===== src/rtl/tug_pkg.sv =====
// ----------------------------------------------------------------------------
// tug_pkg : shared types for the tug-of-war match controller and playfield
// Rev 1.0
// ----------------------------------------------------------------------------
`default_nettype none

package tug_pkg;

  typedef enum logic [1:0] {
    WIN_NONE = 2'b00,
    WIN_L    = 2'b01,
    WIN_R    = 2'b10
  } winner_t;

  typedef enum logic [2:0] {
    RST_PF,
    PLAY,
    SCORE,
    HOLD,
    OVER
  } match_state_t;

  function automatic int max_int(input int a, input int b);
    return (a > b) ? a : b;
  endfunction

endpackage

`default_nettype wire


===== src/rtl/tug_match_ctrl_key_edge.sv =====
// ----------------------------------------------------------------------------
// key_edge : rising-edge detector for one synchronized player key
// Rev 1.0
// ----------------------------------------------------------------------------
`default_nettype none

module key_edge (
  input  logic clk,
  input  logic reset,
  input  logic key,
  output logic rise
);

  logic hist_q;
  logic hist_d;

  assign hist_d = key;

  // History resets high so a key already held when reset drops is not an edge.
  always_ff @(posedge clk or posedge reset) begin
    if (reset) begin
      hist_q <= 1'b1;
    end else begin
      hist_q <= hist_d;
    end
  end

  assign rise = key & ~hist_q;

endmodule

`default_nettype wire


===== src/rtl/tug_match_ctrl.sv =====
// ----------------------------------------------------------------------------
// tug_match_ctrl : round/match sequencer, push-pulse generation and scoring
// Rev 1.0
// ----------------------------------------------------------------------------
`default_nettype none

module tug_match_ctrl
  import tug_pkg::*;
#(
  parameter int WIN_SCORE   = 3,
  parameter int RST_CYCLES  = 2,
  parameter int HOLD_CYCLES = 4,
  localparam int SW         = $clog2(WIN_SCORE + 1)
) (
  input  logic          clk,
  input  logic          reset,
  input  logic          key_L,
  input  logic          key_R,
  input  logic [1:0]    pf_winner,
  output logic          pf_reset,
  output logic          pf_L,
  output logic          pf_R,
  output logic [SW-1:0] score_L,
  output logic [SW-1:0] score_R,
  output logic [1:0]    match_winner,
  output logic          round_active
);

  localparam int            CW        = $clog2(max_int(RST_CYCLES, HOLD_CYCLES) + 1);
  localparam logic [CW-1:0] RST_LAST  = CW'(RST_CYCLES - 1);
  localparam logic [CW-1:0] HOLD_LAST = CW'(HOLD_CYCLES - 1);
  localparam logic [SW-1:0] SC_MAX    = SW'(WIN_SCORE);

  logic rise_L;
  logic rise_R;
  logic both_rise;

  key_edge u_edge_l (.clk(clk), .reset(reset), .key(key_L), .rise(rise_L));
  key_edge u_edge_r (.clk(clk), .reset(reset), .key(key_R), .rise(rise_R));

  // Both keys high now and not both high last cycle, expressed via the edges.
  assign both_rise = (rise_L & key_R) | (rise_R & key_L);

  match_state_t  state_q, state_d;
  logic [CW-1:0] cnt_q, cnt_d;
  logic [SW-1:0] score_L_q, score_L_d;
  logic [SW-1:0] score_R_q, score_R_d;
  winner_t       last_win_q, last_win_d;
  winner_t       match_winner_q, match_winner_d;
  logic          pf_L_q, pf_L_d;
  logic          pf_R_q, pf_R_d;
  logic [SW-1:0] new_score;

  always_comb begin
    state_d        = state_q;
    cnt_d          = cnt_q;
    score_L_d      = score_L_q;
    score_R_d      = score_R_q;
    last_win_d     = last_win_q;
    match_winner_d = match_winner_q;
    new_score      = '0;
    pf_L_d         = rise_L & (state_q == PLAY);
    pf_R_d         = rise_R & (state_q == PLAY);

    case (state_q)
      RST_PF: begin
        if (cnt_q == RST_LAST) begin
          state_d = PLAY;
          cnt_d   = '0;
        end else begin
          cnt_d = cnt_q + CW'(1);
        end
      end
      PLAY: begin
        if (pf_winner == WIN_L || pf_winner == WIN_R) begin
          last_win_d = winner_t'(pf_winner);
          state_d    = SCORE;
        end
      end
      SCORE: begin
        new_score = (last_win_q == WIN_L) ? score_L_q : score_R_q;
        if (new_score < SC_MAX) begin
          new_score = new_score + SW'(1);
        end
        if (last_win_q == WIN_L) begin
          score_L_d = new_score;
        end else begin
          score_R_d = new_score;
        end
        if (new_score == SC_MAX) begin
          match_winner_d = last_win_q;
          state_d        = OVER;
        end else begin
          state_d = HOLD;
          cnt_d   = '0;
        end
      end
      HOLD: begin
        if (cnt_q == HOLD_LAST) begin
          state_d = RST_PF;
          cnt_d   = '0;
        end else begin
          cnt_d = cnt_q + CW'(1);
        end
      end
      OVER: begin
        if (both_rise) begin
          score_L_d      = '0;
          score_R_d      = '0;
          match_winner_d = WIN_NONE;
          state_d        = RST_PF;
          cnt_d          = '0;
        end
      end
      default: begin
        state_d = RST_PF;
        cnt_d   = '0;
      end
    endcase
  end

  always_ff @(posedge clk or posedge reset) begin
    if (reset) begin
      state_q        <= RST_PF;
      cnt_q          <= '0;
      score_L_q      <= '0;
      score_R_q      <= '0;
      last_win_q     <= WIN_NONE;
      match_winner_q <= WIN_NONE;
      pf_L_q         <= 1'b0;
      pf_R_q         <= 1'b0;
    end else begin
      state_q        <= state_d;
      cnt_q          <= cnt_d;
      score_L_q      <= score_L_d;
      score_R_q      <= score_R_d;
      last_win_q     <= last_win_d;
      match_winner_q <= match_winner_d;
      pf_L_q         <= pf_L_d;
      pf_R_q         <= pf_R_d;
    end
  end

  assign pf_reset     = reset | (state_q == RST_PF);
  assign pf_L         = pf_L_q;
  assign pf_R         = pf_R_q;
  assign score_L      = score_L_q;
  assign score_R      = score_R_q;
  assign match_winner = match_winner_q;
  assign round_active = (state_q == PLAY);

endmodule

`default_nettype wire

===== config.mk =====
export PLATFORM = ihp-sg13g2
export DESIGN_NAME = tug_match_ctrl
export DESIGN_NICKNAME = d
export VERILOG_FILES = /design/src/rtl/tug_pkg.sv /design/src/rtl/tug_match_ctrl_key_edge.sv /design/src/rtl/tug_match_ctrl.sv
export SDC_FILE = /design/constraint.sdc
export NUM_CORES = 1
export LEC_CHECK = 0
export BUFFER_PORTS_ARGS = -buffer_cell sg13g2_buf_2
export CAP_MARGIN = 20
export CELL_PAD_IN_SITES_DETAIL_PLACEMENT = 1
export CELL_PAD_IN_SITES_GLOBAL_PLACEMENT = 1
export CORE_MARGIN = 20
export CORE_UTILIZATION = 44
export CTS_CLUSTER_DIAMETER = 40
export DETAILED_ROUTE_END_ITERATION = 6
export GPL_ROUTABILITY_DRIVEN = 0
export PLACE_DENSITY = 0.86
export SLEW_MARGIN = 0
export SYNTH_ARGS = -nofsm -noshare
export SYNTH_HDL_FRONTEND = slang
export SYNTH_SLANG_ARGS = --single-unit

===== constraint.sdc =====
create_clock -name clk -period 1.2 [get_ports clk]
set_clock_uncertainty 0.2 [all_clocks]
set_input_delay 0.06 -clock clk [delete_from_list [all_inputs] [get_ports clk]]
set_output_delay 0.06 -clock clk [all_outputs]
set_load 0.02 [all_outputs]

### After elaboration in Yosys (flattened, before gate mapping)

Cells that the tools add are included.

* div/mod/pow operators: 0
* $add $sub $neg: 2
* multiplexer cells: 20
* $lt $le $gt $ge: 1
* shift operators: 0
* bitwise logic cells: 11
* reductions and logical operators: 9
* equal/unequal tests: 18
* multipliers: 0

Operator list (count)
* 3-bit one-hot mux with 5 select lines: 2
* 3-bit 2-to-1 mux: 8
* 2-bit 2-to-1 mux: 7
* 2-bit != test, second input constant: 7
* 2-bit one-hot mux with 2 select lines: 3
* 3-bit AND reduction: 4
* 3-bit by 2-bit equality test with 1-bit output, second input constant: 3
* 1-bit bitwise AND: 6
* 3-bit by 1-bit equality test with 1-bit output, second input constant: 2
* 2-bit by 1-bit equality test with 1-bit output, second input constant: 2
* 2-bit equality test, second input constant: 2
* 4-bit AND reduction: 1
* 3-bit by 1-bit adder with 3-bit output, second input constant: 1
* 3-bit equality test, second input constant: 1
* 3-bit zero test: 1
* 1-bit inverter: 3
* 2-bit by 1-bit adder with 2-bit output, second input constant: 1
* 2-bit less-than comparator, second input constant: 1
* 2-bit by 1-bit != test with 1-bit output, second input constant: 1
* 1-bit OR: 2
* 2-bit AND reduction: 1
* 2-bit nonzero test: 1
* 1-bit logical OR: 1

* memories: 0
* bits in read-only memories: 0
* register bits after elaboration: 18
* bits in writable memories: 0
* input bits: 6
* output and inout port bits: 10
* latch bits: 0
* logic and storage cells: 71

### Depth between registers and ports, before layout

* depth in word-level cells: 8
* gate-level depth with buffers: 5
* depth with buffers taken out: 4

### Hierarchy

From an unflattened synthesis, not the netlist that was laid out.

* cells, all modules: 122
* area total of the unflattened synthesis: 1899.5 um2

By module, submodules not included
* tug_match_ctrl: seq. area each 783.8 um2, cells each 114, area each 1761.6 um2, instances 1
* key_edge: seq. area each 49.0 um2, cells each 4, area each 68.9 um2, instances 2

### Least setup slack after synthesis

Ideal clock, no wire load.

* kind: reg-to-reg
* start point: register state_q[1]
* end point: register last_win_q[0]
* arrival: 725 ps
* period minus slack after synthesis: 1046 ps
* path slack: 154 ps
* buffers on the path: 1
* cell stages (with the launch flop): 6
* data required time: 879 ps
* library setup time: 121 ps
* cell sequence: dfrbpq_1 buf_8 nand2b_1 nor2_2 a21oi_1 nand2b_1

* word-level cells in the longest chain between the ends: 2

Ends and longest elaborated chain
* from (decl): RTL line tug_match_ctrl.sv:44 `match_state_t state_q, state_d;`
* from (signal assigned): RTL line tug_match_ctrl.sv:133 `state_q <= state_d;`
* 3-bit by 1-bit equality test with 1-bit output
* via round_active: RTL line tug_match_ctrl.sv:26 `output logic round_active`
* 2-bit AND reduction (no source line)
* to (signal assigned): RTL line tug_match_ctrl.sv:137 `last_win_q <= last_win_d;`
* to (decl): RTL line tug_match_ctrl.sv:48 `winner_t last_win_q, last_win_d;`

The timed path passes the listed nets, and every way through them passes these cells.
A chain may end at the register's enable or synchronous reset.

### Worst setup path after layout

* start point: input key_R
* end point: register match_winner_q[1], in the netlist match_winner[1]

* word-level cells in the longest chain between the ends: 5
* elaborated cells between the ends (all ways): 6
* classes of those cells: eq/ne: 1; bitwise: 4; reduce/logical: 1

Ends and longest elaborated chain
* from (decl): RTL line tug_match_ctrl.sv:18 `input logic key_R,`
* 1-bit bitwise AND: RTL line tug_match_ctrl_key_edge.sv:28 `assign rise = key & ~hist_q;`
* 1-bit bitwise AND: RTL line tug_match_ctrl.sv:42 `assign both_rise = (rise_L & key_R) | (rise_R & key_L);`
* 1-bit OR (*): RTL line tug_match_ctrl.sv:42
* 2-bit != test (no source line) (*)
* 3-bit AND reduction (no source line) (*)
* to (signal assigned): RTL line tug_match_ctrl.sv:138 `match_winner_q <= match_winner_d;`
* to (decl): RTL line tug_match_ctrl.sv:49 `winner_t match_winner_q, match_winner_d;`

Every way passes the cells marked *; elsewhere a longest branch is shown, timed or not.

==> metrics.cfg <==
[global_routing]
track_usage_pct=5.169
antenna_found_initial=0
grt_pass1_vias=927
grt_max_degree=9
grt_overflow=0
grt_pass1_wl_mm=6.120

[worst_setup_path]
cp_max_fo=6
crit_type=in -> reg
worstPathArrival_ps=1040
start_kind=input port
cp-end-kind=flip-flop
required_ps=1080

[yosys]
synth_common_cells=18 x dfrbpq_1, 12 x o21ai_1, 11 x inv_1
yosys.area.top_type=dfrbpq_1
yosys_warnings=1
post_synth.cell_area_avg_um2=16.14
ys_types=28
yosys.area.top_type_share_pct=48.80
synth_area_leaders=dfrbpq_1 49%, o21ai_1 6.0%, inv_1 3.3%
syn_inst=112
synthesis.area_mm2=0.001807
seq_area_frac_synth_pct=48.80
synth_fp_nets=118
synth_most_common_cell=dfrbpq_1
synth_seq_cells=18
ys.flop_type=dfrbpq_1

[clock_tree]
cts_buffers=5
clk_latency_ps=200
h-tree-depth=2
clockBufferDepth=2
cts.sinks=18
cts_tree=done
path_clk_slew_ps=50
clock_tree.root_cell=buf_2

[routing]
drt_first_pass_iters=4
drt_iter0_markers=49
wl_per_cell_um=25.44
via_count=904
totalWireLength_mm=3.714
ant_nets=0
vias_per_cell=6.192
drc=0

[layout]
final_core_util_pct=55.03
drive_above_1_share_pct=21.92
syn2layout_area_growth_pct=17.57
nets=152
insertedDiodeCount=0
finalNonFillerCells=146

[floorplanning]
die_h_um=104.1
io_pins=16
initial_core_util_pct=46.80
placementRows=16
nWellTaps=0
die-area_mm2=0.01083
die_w_um=104.1
core_area_mm2=0.003861

[pwr]
powerDensity_mw_per_mm2=1179
total_power_w=0.002504
leakage_nw=104.5
irDropWorstVdd_mv=9.496

[timing]
worstMarginPinSlew_ps=245.1
slew_headroom_pct=90.22
drv_fanout=0
hold_violations=0
finalSetupViolations=0
fin_ws_ps=37.34
layout_min_cycle_time_ps=1163
period_share_pct=96.89
fmax_ghz=0.8601
drv_slew=0

[placed_design]
dp_hpwl_mm=2.746
pre_cts_ws_ps=33.59
placed_cells=131
port_buffers=15

[min_path]
hold_class=reg -> reg

[job]
cap_violations=0

[outcome]
status=completed

state kept, by name (all words and copies together), names as in the netlist:
register / cells
state_q: 3
score_L: 2
u_edge_l.hist_q: 1
pf_L: 1
last_win_q: 2
cnt_q: 3
pf_R: 1
u_edge_r.hist_q: 1
score_R: 2
match_winner: 2
worst max-delay path, cell delays in order:
cell,delay (ps)
dlygate4sd3_1,350
buf_2,80
and2_1,110
and4_1,250
nor2b_1,60
mux2_2,130
metal layers:
| layer | GRT usage, % | vias up | routed length (µm) |
|---|---|---|---|
| Metal2 | 14.30 | 426 | 2094 |
| Metal1 | - | 462 | - |
| Metal4 | 0 | 0 | 55 |
| Metal3 | 7.333 | 16 | 1564 |
| Metal5 | 0 | - | 0 |
power breakdown:
part | total (W) | internal, W | switching, W
Clock | 0.000225 | 0.0000879 | 0.000137
Sequential | 0.00127 | 0.00112 | 0.000150
Combinational | 0.00101 | 0.000460 | 0.000551
Total | 0.00250 | 0.00167 | 0.000838
layout make-up:
cell class | count | area, µm²
Inverter | 11 | 61.69
Clock buffer | 5 | 45.36
Multi-Input combinational cell | 79 | 807.4
Timing Repair Buffer | 31 | 313.9
Sequential cell | 18 | 885.4
Fill cell | 271 | 1736
Clock inverter | 2 | 10.89
stage by stage:
| stage | instance area [µm²] | hold WS (ps) | TNS, ps |
|---|---|---|---|
| 2_1_floorplan | 1807 | -89.16 | 0 |
| 3_3_place_gp | 1940 | -18.23 | 0 |
| 3_5_place_dp | 1940 | -13.45 | 0 |
| 4_1_cts | 2079 | 92.93 | 0 |
| 5_1_grt | 2125 | 99.54 | -55.54 |
| 6_report | 2125 | 87.60 | 0 |
what timing repair did:
item	4_1_cts	5_1_grt
endpoints found under the hold margin	8	0
setup endpoints to repair	1	6
resized for setup	1	5
pin swaps	0	3
hold buffers	5	0
setup buffers	0	3
placed cells by master, fill, tap and decap left out, drive strengths merged:
master and n:
nand3 4, nand3b 1, nor2b 4, and2 3
xor2 1, buf 31, or2 3, nand2b 5
a21o 4, nor2 9, mux2 3, o21ai 12
nor4 1, inv 13, nand4 1, and3 4
and4 3, dfrbpq 18, a21oi 6, nor3 4
a22oi 3, nand2 8, dlygate4sd3 5
path summary, 6_finish.rpt:
check,start,end,slack (ps),depth (start not counted)
max in group asynchronous,reset,u_edge_l.hist_q,160,4
min reg2reg,u_edge_l.hist_q,pf_L,90,1
max reg2reg,state_q[1],state_q[0],70,6
min,u_edge_l.hist_q,pf_L,90,1
min in group asynchronous,reset,state_q[1],310,3
max,key_R,match_winner[1],40,6
logic make-up (layout without fill, tap and decap cells):
family	Yosys count	in the layout	synth area share, %
AOI/OAI and AO/OA	25	25	13.65
xor gates and xnor gates	1	1	0.8033
buffers and inverters	15	49	6.828
DFF	18	18	48.80
muxes	3	3	3.213
and+or+nand+nor	50	50	26.71
No activity file was read; power rests on OpenSTA's default activity.
